<file path="config.mk">
export PLATFORM = ihp-sg13g2
export DESIGN_NAME = bram_rd_streamer
export DESIGN_NICKNAME = d
export VERILOG_FILES = /design/src/rtl/bram_rd_streamer.sv
export SDC_FILE = /design/constraint.sdc
export NUM_CORES = 1
export LEC_CHECK = 0
export ABC_AREA = 1
export BUFFER_PORTS_ARGS = -buffer_cell sg13g2_buf_2
export CAP_MARGIN = 10
export CORE_AREA = 20 20 118 160
export CTS_CLUSTER_SIZE = 5
export DETAILED_ROUTE_END_ITERATION = 12
export DIE_AREA = 0 0 138 180
export SLEW_MARGIN = 40
export SYNTH_ARGS = -nofsm -noshare
export SYNTH_HDL_FRONTEND = slang
export SYNTH_SLANG_ARGS = --single-unit
</file>
<file path="constraint.sdc">
create_clock -name a_clk -period 2.9 [get_ports a_clk]
set_clock_uncertainty 0.2 [all_clocks]
set_input_delay 0 -clock a_clk [delete_from_list [all_inputs] [get_ports a_clk]]
set_output_delay 0 -clock a_clk [all_outputs]
set_load 0.02 [all_outputs]
</file>
<file path="src/rtl/bram_rd_streamer.sv">
// bram_rd_streamer: reads a burst of consecutive words from a single-port BRAM
// with a one-cycle registered read and streams them out on a valid/ready port.
// A 2-entry FIFO absorbs the read latency so that one word per cycle is
// sustained while m_ready stays high.
//
// Ports:
//   a_clk, rst        clock and synchronous active-high reset
//   start             one-cycle burst request, only honoured while idle
//   base_addr, len    first address and word count (0..2**ADDR_WIDTH), taken with start
//   busy, done        burst in progress / one-cycle completion pulse
//   mem_en, mem_addr  BRAM read enable and address (address wraps modulo depth)
//   mem_wr, mem_data_in  BRAM write side, tied off
//   mem_data_out      BRAM read data, valid the cycle after a mem_en edge
//   m_data, m_valid, m_ready, m_last  output stream
module bram_rd_streamer #(
    parameter int unsigned DATA_WIDTH = 8,
    parameter int unsigned ADDR_WIDTH = 4
) (
    input  logic                  a_clk,
    input  logic                  rst,
    input  logic                  start,
    input  logic [ADDR_WIDTH-1:0] base_addr,
    input  logic [ADDR_WIDTH:0]   len,
    output logic                  busy,
    output logic                  done,
    output logic                  mem_en,
    output logic [ADDR_WIDTH-1:0] mem_addr,
    output logic                  mem_wr,
    output logic [DATA_WIDTH-1:0] mem_data_in,
    input  logic [DATA_WIDTH-1:0] mem_data_out,
    output logic [DATA_WIDTH-1:0] m_data,
    output logic                  m_valid,
    input  logic                  m_ready,
    output logic                  m_last
);

    localparam int unsigned CNT_W = ADDR_WIDTH + 1;

    typedef enum logic [1:0] {
        ST_IDLE = 2'd0,
        ST_RUN  = 2'd1,
        ST_DONE = 2'd2
    } state_t;

    state_t                  state_q, state_d;
    logic [ADDR_WIDTH-1:0]   base_q, base_d;
    logic [CNT_W-1:0]        len_q, len_d;
    logic [CNT_W-1:0]        issued_q, issued_d;
    logic                    inflight_q, inflight_d;
    logic                    inflight_last_q, inflight_last_d;

    logic [DATA_WIDTH-1:0]   fifo_data_q [2];
    logic [1:0]              fifo_last_q;
    logic                    wr_ptr_q;
    logic                    rd_ptr_q;
    logic [1:0]              occ_q;

    logic                    pop_c;
    logic                    push_c;
    logic                    mem_en_c;
    logic                    head_last_c;
    logic [2:0]              pending_c;

    // Credit check: words held or in flight after this cycle's pop must leave room.
    always_comb begin
        pop_c       = (occ_q != 2'd0) && m_ready;
        push_c      = inflight_q;
        head_last_c = fifo_last_q[rd_ptr_q];
        pending_c   = 3'(occ_q) + 3'(inflight_q) - 3'(pop_c);
        mem_en_c    = (state_q == ST_RUN) && (issued_q < len_q) && (pending_c < 3'd2);
    end

    // Next-state and burst bookkeeping.
    always_comb begin
        state_d         = state_q;
        base_d          = base_q;
        len_d           = len_q;
        issued_d        = issued_q;
        inflight_d      = mem_en_c;
        inflight_last_d = mem_en_c && (issued_q == (len_q - CNT_W'(1)));
        case (state_q)
            ST_IDLE: begin
                if (start) begin
                    base_d   = base_addr;
                    len_d    = len;
                    issued_d = '0;
                    state_d  = (len == '0) ? ST_DONE : ST_RUN;
                end
            end
            ST_RUN: begin
                if (mem_en_c) begin
                    issued_d = issued_q + CNT_W'(1);
                end
                if (pop_c && head_last_c) begin
                    state_d = ST_DONE;
                end
            end
            ST_DONE: begin
                state_d = ST_IDLE;
            end
            default: begin
                state_d = ST_IDLE;
            end
        endcase
    end

    // State and control registers.
    always_ff @(posedge a_clk) begin
        if (rst) begin
            state_q         <= ST_IDLE;
            base_q          <= '0;
            len_q           <= '0;
            issued_q        <= '0;
            inflight_q      <= 1'b0;
            inflight_last_q <= 1'b0;
        end else begin
            state_q         <= state_d;
            base_q          <= base_d;
            len_q           <= len_d;
            issued_q        <= issued_d;
            inflight_q      <= inflight_d;
            inflight_last_q <= inflight_last_d;
        end
    end

    // Output FIFO; a word is captured only when a read was issued last cycle,
    // so a read launched just before reset is dropped.
    always_ff @(posedge a_clk) begin
        if (rst) begin
            fifo_data_q[0] <= '0;
            fifo_data_q[1] <= '0;
            fifo_last_q    <= '0;
            wr_ptr_q       <= 1'b0;
            rd_ptr_q       <= 1'b0;
            occ_q          <= '0;
        end else begin
            if (push_c) begin
                fifo_data_q[wr_ptr_q] <= mem_data_out;
                fifo_last_q[wr_ptr_q] <= inflight_last_q;
                wr_ptr_q              <= ~wr_ptr_q;
            end
            if (pop_c) begin
                rd_ptr_q <= ~rd_ptr_q;
            end
            case ({push_c, pop_c})
                2'b10:   occ_q <= occ_q + 2'd1;
                2'b01:   occ_q <= occ_q - 2'd1;
                default: occ_q <= occ_q;
            endcase
        end
    end

    assign busy        = (state_q != ST_IDLE);
    assign done        = (state_q == ST_DONE);
    assign mem_en      = mem_en_c;
    assign mem_addr    = base_q + issued_q[ADDR_WIDTH-1:0];
    assign mem_wr      = 1'b0;
    assign mem_data_in = '0;
    assign m_valid     = (occ_q != 2'd0);
    assign m_data      = fifo_data_q[rd_ptr_q];
    assign m_last      = m_valid && head_last_c;

endmodule

</file>
==> results of run 1 <==
==> per-layer routing <==
metal | track usage (%) | part of all wire [%]
Metal5 | 0 | 0.040
Metal4 | 0 | 1.6
Metal3 | 6.47 | 42
Metal2 | 11.6 | 57
==> worst paths after layout <==
| check | startpoint | slack, ps | end | depth (start not counted) |
|---|---|---|---|---|
| hold reg to reg | fifo_data_q[1][2] | 100 | fifo_data_q[1][2] | 2 |
| setup / recovery | occ_q[0] | 1050 | state_q[1] | 8 |
| setup reg to reg | occ_q[0] | 1050 | state_q[1] | 8 |
| hold / removal | fifo_data_q[1][2] | 100 | fifo_data_q[1][2] | 2 |
==> logic make-up (layout without fill, tap and decap cells) <==
logic type	count (synthesis)	count (layout)	synth area share, %
AO/OA/AOI/OAI	66	66	15.3
XOR/XNOR	11	11	4.04
flip-flops	41	41	50.9
buffers and inverters	55	130	8.59
other	2	50	0.368
AND/OR/NAND/NOR	100	100	20.8
==> state kept, by name, indices dropped and copies added, names as in the netlist, named ones only <==
| register | cells |
|---|---|
| issued_q | 5 |
| inflight_last_q | 1 |
| inflight_q | 1 |
| rd_ptr_q | 1 |
| wr_ptr_q | 1 |
| len_q | 5 |
| state_q | 2 |
| fifo_last_q | 2 |
| fifo_data_q | 16 |
| base_q | 4 |
| occ_q | 2 |
==> stage by stage <==
stage	area [sq um]	power [uW]
final	5170	1280
after CTS	5170	1290
after global placement	4610	1010
after detailed placement	4610	1010
after global routing	5170	1330
after floorplan	4300	953
==> worst min-delay path: stages (launching register included) <==
cell	delay [ps]
sg13g2_dfrbpq_1	180
sg13g2_inv_1	30
sg13g2_o21ai_1	60
==> cell usage in the layout, fill, tap and decap left out <==
| master | count |
|---|---|
| sg13g2_or2_1 | 1 |
| sg13g2_buf_2 | 37 |
| sg13g2_nand2_1 | 54 |
| sg13g2_nor2_1 | 16 |
| sg13g2_inv_1 | 47 |
| sg13g2_tiehi | 41 |
| sg13g2_buf_4 | 9 |
| sg13g2_a21oi_2 | 1 |
| sg13g2_nand2b_1 | 1 |
| sg13g2_o21ai_1 | 43 |
| sg13g2_inv_4 | 1 |
| sg13g2_nor2b_1 | 5 |
| sg13g2_dfrbpq_1 | 41 |
| sg13g2_nor3_2 | 1 |
| sg13g2_tielo | 9 |
| sg13g2_nor4_1 | 3 |
| sg13g2_dlygate4sd3_1 | 24 |
| sg13g2_xnor2_1 | 8 |
| sg13g2_nand2_2 | 7 |
| sg13g2_a21oi_1 | 21 |
| sg13g2_nor3_1 | 2 |
| sg13g2_nand4_1 | 1 |
| sg13g2_nor2b_2 | 1 |
| sg13g2_nor2_2 | 3 |
| sg13g2_and3_1 | 1 |
| sg13g2_a22oi_1 | 1 |
| sg13g2_nand3_1 | 4 |
| sg13g2_buf_1 | 12 |
| sg13g2_xor2_1 | 3 |
==> cell type report <==
class	instances	share of cell area (%)
sequential	41	38.9
multi-input combinational	177	30.7
timing repair buffer	73	15.8
tie	50	7.02
inverter	41	4.42
clock buffer	9	2.53
clock inverter	7	0.737
==> report_power, final <==
part | internal [uW] | switching (uW)
Sequential | 804 | 17.6
Clock | 121 | 134
Combinational | 83.7 | 116
Total | 1010 | 268
==> PnR_summary.wiki, run 1 <==
{| class="wikitable"
! Metric !! Value
|-
| Final antenna diode count || 0
|-
| Largest net degree at the start of global routing || 9
|-
| H-Tree Depth || 3
|-
| FF+latch count, synth || 41
|-
| Post-synth top flop || sg13g2_dfrbpq_1
|-
| Ratio of cells with drive above 1 in the final layout || 15.1%
|-
| Worst skew pair latency || 230 ps
|-
| Final core utilization || 39.0%
|-
| Most area-consuming cells after synthesis || sg13g2_dfrbpq_1 (51%), sg13g2_nand2_1 (9.9%), sg13g2_o21ai_1 (9.9%), sg13g2_inv_1 (5.5%), sg13g2_a21oi_1 (4.8%)
|-
| Multi-input gate area || 0.00159 sq mm
|-
| Worst-Margin Slew || 205 ps
|-
| Syn_area_per_cell || 14.4 sq um
|-
| Area share of the largest cell type after synthesis || 50.9%
|-
| Last weighted congestion value of the routability-driven placer || 0.534
|-
| Total number of nets in the final design || 414
|-
| Critical path endpoint category || register
|-
| Post-synth top cells || sg13g2_nand2_1 (54), sg13g2_o21ai_1 (43), sg13g2_dfrbpq_1 (41)
|-
| Max Clock Freq || 542 MHz
|-
| Critical path buffer and inverter count || 3
|-
| Clock tree from TritonCTS || built
|-
| Area used by sequential logic in the layout || 0.00201 sq mm
|-
| Hold_ws || 103 ps
|-
| Post-Synthesis Cell Area || 0.00395 sq mm
|-
| Via-per-instance ratio || 4.84
|-
| Residual DRC || 0
|-
| Routed wire length per instance || 18.9 um
|-
| Gate Count Post-Synth || 275
|-
| Total overflow reported by the global router || 0
|-
| Cell chain of the critical path || inv_1, nand2_1, nand2_1, o21ai_1, o21ai_1, dlygate4sd3_1, nor4_1, dlygate4sd3_1
|-
| Layout filler cell count || 858
|-
| Run status || completed
|-
| Crit path max-delay family || buffers and inverters
|-
| Unrepaired setup endpoints after global routing || false
|-
| DR WL Metal4 || 122 um
|-
| Crit-path max FO || 3
|-
| Count of clock tree sinks || 41
|-
| Setup_tns || 0 ps
|-
| Required time reported for the critical path endpoint || 2810 ps
|-
| Via total after detailed routing || 1926
|-
| Post-route fraction of the period consumed by the critical path || 63.6%
|-
| Via count of the first global-routing pass || 2002
|-
| Syn-to-layout area delta || 30.9%
|-
| Pwr/cell area || 247 mW/mm^2
|-
| Final ANT Viol Nets || 0
|-
| Antenna violations before repair || 0
|-
| I/O pin cnt || 47
|-
| Synth area leader || sg13g2_dfrbpq_1
|-
| Number of standard cells in the layout, taps in and fillers out || 398
|-
| Final Critical Period || 1850 ps
|-
| Class of the worst hold path || register to register
|-
| Total wire length || 7540 um
|-
| Port Buffers || 37
|-
| Buffer levels on the longest clock path || 2
|-
| Final hold violation count || 0
|-
| Global-route wire length before repair || 12100 um
|-
| Clock Pin Slew Worst Setup and Hold Paths || 50 ps
|-
| Number of detailed-route iterations in the first pass || 4
|-
| Max-slew violation count || 0
|-
| Syn. warnings || 1
|-
| Arrival @ worst endpoint || 1760 ps
|-
| Die H || 180 um
|-
| Most common cell in the netlist || sg13g2_nand2_1
|-
| Final-report setup violation count || 0
|-
| Pins over their fanout limit || 0
|-
| Number of cells after detailed placement || 358
|-
| Well-Tap Cells || 0
|-
| Initial core utilization || 29.8%
|-
| Critical Path Max Stage Delay || 400 ps
|-
| Standard-cell rows || 36
|-
| MaxCap Viol Count || 0
|-
| Relative slew margins || 91.8%
|-
| Worst slack after detailed placement || 1580 ps
|-
| HPWL reported at the end of detailed placement || 6030 um
|-
| VDD IR max || 0.00329 V
|-
| Crit path kind || register to register
|-
| Combined global-route utilization of all metal layers || 4.37%
|-
| Number of buffers inserted to repair setup after CTS || 0
|-
| Sequential area share after synthesis || 50.9%
|-
| Routed length on Metal2 || 4270 um
|-
| Number of resized instances in the post-cts repair step || 0
|-
| Total clock buffers created by CTS || 9
|-
| Placeable core area || 0.0133 sq mm
|-
| Die ar. || 0.0248 sq mm
|-
| Metal3 WL || 3140 um
|-
| Sort of element at the start of the critical path || register
|-
| Clock root buffer || sg13g2_buf_4
|-
| Least setup slack across all paths after layout || 1050 ps
|-
| Cell with the biggest individual delay on the critical path || sg13g2_dlygate4sd3_1
|-
| Overall die width || 138 um
|-
| Cell variety after synth || 28
|-
| Leakage dissipation || 0.526 uW
|-
| Hold Buf Count CTS || 24
|-
| DRC violation total after the first TritonRoute iteration || 103
|}
No activity file was read; power rests on OpenSTA's default activity.
==> run 2, diff against run 1 <==
==> constraint.sdc (replaced) <==
create_clock -name a_clk -period 1.8 [get_ports a_clk]
set_clock_uncertainty 0.2 [all_clocks]
set_input_delay 0 -clock a_clk [delete_from_list [all_inputs] [get_ports a_clk]]
set_output_delay 0 -clock a_clk [all_outputs]
set_load 0.02 [all_outputs]
==> run 2 against run 1 <==
  * Cell count fell by 0.75%
  * Sequential power up 61%
  * Setup slack worse by 760 ps
  * Critical path depth shrank 1
  * First-iteration DRC count decreased by 25%
  * Non-clock buffer count is 3 lower
==> PnR_summary.wiki, run 2 (same netlist as run 1, synthesis figures left out) <==
{| class="wikitable"
! Metric !! Value
|-
| Final-report setup violation count || 0 (unchanged)
|-
| Residual DRC || 0 (unchanged)
|-
| Leading registers by flop count || fifo_data_q (16), issued_q (5), len_q (5) (unchanged)
|-
| Max-slew violation count || 0 (unchanged)
|-
| Class of the worst hold path || register to register (unchanged)
|-
| Routed wire length per instance || 18.6 um (was 18.9 um)
|-
| Layout filler cell count || 862 (was 858)
|-
| Ratio of cells with drive above 1 in the final layout || 15.2% (was 15.1%)
|-
| Least setup slack across all paths after layout || 290 ps (was 1050 ps)
|-
| VDD IR max || 0.00348 V (was 0.00329 V)
|-
| Pwr/cell area || 400 mW/mm^2 (was 247 mW/mm^2)
|-
| Clock root buffer || sg13g2_buf_4 (unchanged)
|-
| Most frequent standard cell in the layout excluding fill and tap cells || sg13g2_nand2_1 (unchanged)
|-
| Top library cells by usage in the layout, fill and taps aside || sg13g2_nand2_1 (54), sg13g2_inv_1 (47), sg13g2_o21ai_1 (43) (unchanged)
|-
| Number of detailed-route iterations in the first pass || 4 (unchanged)
|-
| Total number of nets in the final design || 411 (was 414)
|-
| Sort of element at the start of the critical path || register (unchanged)
|-
| Global-route wire length before repair || 11600 um (was 12100 um)
|-
| Max FFs per register || 16 (unchanged)
|-
| Die H || 180 um (unchanged)
|-
| HPWL reported at the end of detailed placement || 5810 um (was 6030 um)
|-
| Antenna violations before repair || 0 (unchanged)
|-
| Hold_ws || 92.6 ps (was 103 ps)
|-
| H-Tree Depth || 3 (unchanged)
|-
| Unrepaired setup endpoints after global routing || false (unchanged)
|-
| Final ANT Viol Nets || 0 (unchanged)
|-
| Post-route cell area || 0.00512 sq mm (was 0.00517 sq mm)
|-
| Standard-cell rows || 36 (unchanged)
|-
| Required time reported for the critical path endpoint || 1690 ps (was 2810 ps)
|-
| Final antenna diode count || 0 (unchanged)
|-
| Cell area reported after detailed placement || 0.00461 sq mm (unchanged)
|-
| Run status || completed (unchanged)
|-
| Via-per-instance ratio || 4.90 (was 4.84)
|-
| Pins over their fanout limit || 0 (unchanged)
|-
| Clock Pin Slew Worst Setup and Hold Paths || 50 ps (about the same)
|-
| Syn-to-layout area delta || 29.7% (was 30.9%)
|-
| Last weighted congestion value of the routability-driven placer || 0.531 (was 0.534)
|-
| Relative slew margins || 92.4% (was 91.8%)
|-
| MaxCap Viol Count || 0 (unchanged)
|-
| Well-Tap Cells || 0 (unchanged)
|-
| Critical path endpoint category || register (unchanged)
|-
| Worst slack after detailed placement || 479 ps (was 1580 ps)
|-
| Arrival @ worst endpoint || 1400 ps (was 1760 ps)
|-
| Total wire length || 7350 um (was 7540 um)
|-
| Initial core utilization || 29.8% (unchanged)
|-
| Combined global-route utilization of all metal layers || 4.14% (was 4.37%)
|-
| Reg with most FFs || fifo_data_q (unchanged)
|-
| Total clock buffers created by CTS || 9 (unchanged)
|-
| Via total after detailed routing || 1934 (was 1926)
|-
| Final Critical Period || 1510 ps (was 1850 ps)
|-
| Crit-path max FO || 3 (unchanged)
|-
| Clock tree from TritonCTS || built (unchanged)
|-
| Crit path kind || register to register (unchanged)
|-
| Setup_tns || 0 ps (unchanged)
|-
| Final hold violation count || 0 (unchanged)
|-
| Placeable core area || 0.0133 sq mm (unchanged)
|-
| Port Buffers || 37 (unchanged)
|-
| DRC violation total after the first TritonRoute iteration || 77 (was 103)
|-
| Buffer levels on the longest clock path || 2 (unchanged)
|-
| I/O pin cnt || 47 (unchanged)
|-
| Post-route fraction of the period consumed by the critical path || 83.9% (was 63.6%)
|-
| Worst skew pair latency || 220 ps (was 230 ps)
|-
| Via count of the first global-routing pass || 1949 (was 2002)
|-
| Max Clock Freq || 662 MHz (was 542 MHz)
|-
| Overall die width || 138 um (unchanged)
|-
| Total overflow reported by the global router || 0 (unchanged)
|-
| Count of clock tree sinks || 41 (unchanged)
|-
| Worst-Margin Slew || 191 ps (was 205 ps)
|-
| Largest net degree at the start of global routing || 9 (unchanged)
|-
| Leakage dissipation || 0.525 uW (was 0.526 uW)
|-
| Die ar. || 0.0248 sq mm (unchanged)
|}
## run 2: cell count changes in the layout (fill, tap and decap cells not counted), sizes merged
cell,before,now
dlygate4sd3,24,21
## run 2: routing by layer
metal   routed length [um]  up-vias  track usage (%)
Metal5                   0        -                0
Metal4                 106        0                0
Metal2                4120      829             10.8
Metal1                   -     1083                -
Metal3                3120       22             6.33
## run 2: power breakdown
group | internal [uW] | switching [uW]
Clock | 195 | 212
Combinational | 131 | 184
Sequential | 1300 | 27.6
## run 2: final cells by class
cell class,count,area (sq um),share of cell area (%)
Tie cell,50,363,7.09
Clock buffer,9,131,2.55
Multi-Input combinational cell,177,1590,31.0
Timing Repair Buffer,70,766,15.0
Inverter,41,229,4.46
Sequential cell,41,2010,39.2
Clock inverter,7,38.1,0.744
## run 2: timing repair
item,4_1_cts,5_1_grt
endpoints found under the hold margin,41,0
setup buffers,0,0
resized for setup,0,0
endpoints found under the setup margin,0,0
hold buffers,21,0
## run 2: stage by stage
stage               utilization (%)  std cells  total power (uW)
floorplan                         -        323              1540
global placement               34.8        358              1620
detailed placement             34.8        358              1620
CTS                            38.6        395              2060
global route                   38.6        395              2130
finish                         38.6        395              2050
## run 2: worst max-delay path, stage by stage (launching register included)
cell and delay (ps):
sg13g2_dfrbpq_1 210, sg13g2_inv_1 50, sg13g2_nand2_1 90, sg13g2_nand2_1 90, sg13g2_o21ai_1 180, sg13g2_o21ai_1 70
sg13g2_dlygate4sd3_1 390, sg13g2_nor4_1 90
## run 2: worst paths after layout
check	from	end	slack [ps]	cells after the start
max	occ_q[1]	state_q[1]	290	7
min	inflight_last_q	fifo_last_q[1]	90	2
max reg2reg	occ_q[1]	state_q[1]	290	7
min reg2reg	inflight_last_q	fifo_last_q[1]	90	2
==> run 3, diff against run 2 <==
==> constraint.sdc (replaced) <==
create_clock -name a_clk -period 1.3 [get_ports a_clk]
set_clock_uncertainty 0.2 [all_clocks]
set_input_delay 0 -clock a_clk [delete_from_list [all_inputs] [get_ports a_clk]]
set_output_delay 0 -clock a_clk [all_outputs]
set_load 0.02 [all_outputs]
==> run 3 against run 2 <==
  * Sequential cell count unchanged
  * Combinational power up 54%
  * Largest cell class unchanged
  * Highest routed layer unchanged
  * Utilization up 1.1 points
  * Critical path type is now register to primary output
==> PnR_summary.wiki, run 3 (same netlist as run 1, synthesis figures left out) <==
{| class="wikitable"
! Metric !! Value
|-
| Reg-to-Reg Start || issued_q[1] (was occ_q[1])
|-
| Final Critical Period || 1280 ps
|-
| Run status || completed (unchanged)
|-
| Post-route fraction of the period consumed by the critical path || 98.3%
|-
| Crit path max-delay family || XOR/XNOR gates (was buffers and inverters)
|-
| Via-per-instance ratio || 4.80 (was 4.90)
|-
| Total overflow reported by the global router || 0 (unchanged)
|-
| Top library cells by usage in the layout, fill and taps aside || sg13g2_nand2_1 (46), sg13g2_inv_1 (45), sg13g2_o21ai_1 (43) (was sg13g2_nand2_1 (54), sg13g2_inv_1 (47), sg13g2_o21ai_1 (43))
|-
| Max-slew violation count || 0 (unchanged)
|-
| Critical path endpoint category || primary output (was register)
|-
| Crit path kind || register to primary output (was register to register)
|-
| Final antenna diode count || 0 (unchanged)
|-
| Initial core utilization || 29.8% (unchanged)
|-
| Clock root buffer || sg13g2_buf_4 (unchanged)
|-
| MaxCap Viol Count || 0 (unchanged)
|-
| Critical Path Max Stage Delay || 210 ps (was 390 ps)
|-
| Min-Delay Startpoint || base_q[3] (was inflight_last_q)
|-
| Via count of the first global-routing pass || 2011 (was 1949)
|-
| Total number of nets in the final design || 421 (was 411)
|-
| Worst-case reg-to-reg path depth || 11 (was 7)
|-
| Pins over their fanout limit || 0 (unchanged)
|-
| Port Buffers || 37 (unchanged)
|-
| Residual DRC || 0 (unchanged)
|-
| Total wire length || 7570 um (was 7350 um)
|-
| Last weighted congestion value of the routability-driven placer || 0.537 (was 0.531)
|-
| DRC violation total after the first TritonRoute iteration || 69 (was 77)
|-
| Worst skew pair latency || 230 ps (was 220 ps)
|-
| Count of clock tree sinks || 41 (unchanged)
|-
| Reg with most FFs || fifo_data_q (unchanged)
|-
| Layout filler cell count || 876 (was 862)
|-
| Final-report setup violation count || 0 (unchanged)
|-
| Arrival @ worst endpoint || 1080 ps (was 1400 ps)
|-
| Critical path buffer and inverter count || 1 (was 2)
|-
| Worst slack after detailed placement || 54.3 ps (was 479 ps)
|-
| Number of detailed-route iterations in the first pass || 4 (unchanged)
|-
| Pwr/cell area || 549 mW/mm^2 (was 400 mW/mm^2)
|-
| Die ar. || 0.0248 sq mm (unchanged)
|-
| Final core utilization || 39.7% (was 38.6%)
|-
| Relative slew margins || 92.4% (about the same)
|-
| Die H || 180 um (unchanged)
|-
| Final hold violation count || 0 (unchanged)
|-
| Multi-input gate area || 0.00163 sq mm (was 0.00159 sq mm)
|-
| Clock Pin Slew Worst Setup and Hold Paths || 40 ps (was 50 ps)
|-
| Buffer levels on the longest clock path || 2 (unchanged)
|-
| Cell chain of the critical path || xor2_1, nor2b_2, a21oi_2, o21ai_1, xnor2_1, buf_2 (was inv_1, nand2_1, nand2_1, o21ai_1, o21ai_1, dlygate4sd3_1, nor4_1)
|-
| Worst-Margin Slew || 191 ps (about the same)
|-
| Cells on Worst Hold Path || 2 (unchanged)
|-
| Global-route wire length before repair || 12000 um (was 11600 um)
|-
| Antenna violations before repair || 0 (unchanged)
|-
| Ratio of cells with drive above 1 in the final layout || 20.2% (was 15.2%)
|-
| Largest net degree at the start of global routing || 9 (unchanged)
|-
| Most frequent standard cell in the layout excluding fill and tap cells || sg13g2_nand2_1 (unchanged)
|-
| Area used by sequential logic in the layout || 0.00202 sq mm (was 0.00201 sq mm)
|-
| Least setup slack across all paths after layout || 21.5 ps (was 290 ps)
|-
| Routed wire length per instance || 18.7 um (was 18.6 um)
|-
| VDD IR max || 0.0100 V (was 0.00348 V)
|-
| Placeable core area || 0.0133 sq mm (unchanged)
|-
| Sink of the worst hold path || base_q[3] (was fifo_last_q[1])
|-
| Clock tree from TritonCTS || built (unchanged)
|-
| Number of cells after detailed placement || 363 (was 358)
|-
| Standard-cell rows || 36 (unchanged)
|-
| I/O pin cnt || 47 (unchanged)
|-
| Max FFs per register || 16 (unchanged)
|-
| Leading registers by flop count || fifo_data_q (16), issued_q (5), len_q (5) (unchanged)
|-
| Final ANT Viol Nets || 0 (unchanged)
|-
| Total clock buffers created by CTS || 9 (unchanged)
|-
| H-Tree Depth || 3 (unchanged)
|-
| Well-Tap Cells || 0 (unchanged)
|-
| Required time reported for the critical path endpoint || 1100 ps (was 1690 ps)
|-
| Max Clock Freq || 782 MHz
|-
| Number of standard cells in the layout, taps in and fillers out || 405 (was 395)
|-
| Crit-path max FO || 5 (was 3)
|-
| End of the worst register-to-register path || issued_q[2] (was state_q[1])
|-
| Overall die width || 138 um (unchanged)
|-
| Class of the worst hold path || register to register (unchanged)
|-
| Cell with the biggest individual delay on the critical path || sg13g2_dfrbpq_2 (was sg13g2_dlygate4sd3_1)
|-
| HPWL reported at the end of detailed placement || 5820 um (was 5810 um)
|-
| Leakage dissipation || 0.517 uW (was 0.525 uW)
|-
| Combined global-route utilization of all metal layers || 4.30% (was 4.14%)
|-
| Worst reg2reg setup slack || 30 ps (was 290 ps)
|-
| Syn-to-layout area delta || 33.4% (was 29.7%)
|-
| Sort of element at the start of the critical path || register (unchanged)
|-
| Setup_tns || 0 ps (unchanged)
|-
| Via total after detailed routing || 1942 (was 1934)
|-
| Unrepaired setup endpoints after global routing || true (was false)
|}
-- run 3: worst max-delay path by stage --
stage,startpoint,endpoint,slack (ps),cells after the start
after floorplan,issued_q[1],issued_q[0],120,11
after global placement,issued_q[1],issued_q[2],90,11
after detailed placement,issued_q[1],issued_q[3],50,10
after CTS,issued_q[1],mem_addr[3],-0.6,6
after global routing,issued_q[1],mem_addr[3],-70,6
final,issued_q[1],mem_addr[3],20,6
-- run 3: report_power, final --
group | switching (uW) | internal [uW]
clock | 299 | 270
sequential | 34.5 | 1800
combinational | 278 | 208
total | 611 | 2280
-- run 3: layout make-up --
cell class	count	area share [%]
Sequential cell	41	38.3
Multi-Input combinational cell	177	31.0
Timing Repair Buffer	80	16.1
Tie cell	50	6.89
Inverter	41	4.41
Clock buffer	9	2.48
Clock inverter	7	0.724
-- run 3: repair_timing --
action                                 in CTS  in global routing
setup buffers                               6                  2
pin swaps                                   2                  5
gates resized for setup                     9                 13
setup endpoints to repair                   2                 11
hold buffers                               20                  0
endpoints found under the hold margin      37                  0
-- run 3: metal layers --
metal / GRT usage [%] / routed length [um] / vias up
Metal2: 11.2 / 4330 / 829
Metal4: 0 / 68 / 0
Metal1: - / - / 1102
Metal5: 0 / 0 / -
Metal3: 6.52 / 3170 / 11
-- run 3: worst min-delay path, delay by kind of cell, from the launching register on --
kind / cells / cell delay [ps]
buffers and inverters: 1 / 30
flip-flops: 1 / 190
AO/OA/AOI/OAI: 1 / 50
-- run 3: metrics by stage --
step                hold WS [ps]  total power, uW  area, sq um
global placement           -24.8             2250         4650
global route                 107             3000         5270
detailed placement         -22.9             2260         4650
finish                      95.0             2890         5270
CTS                         98.1             2890         5210
floorplan                   -101             2130         4300
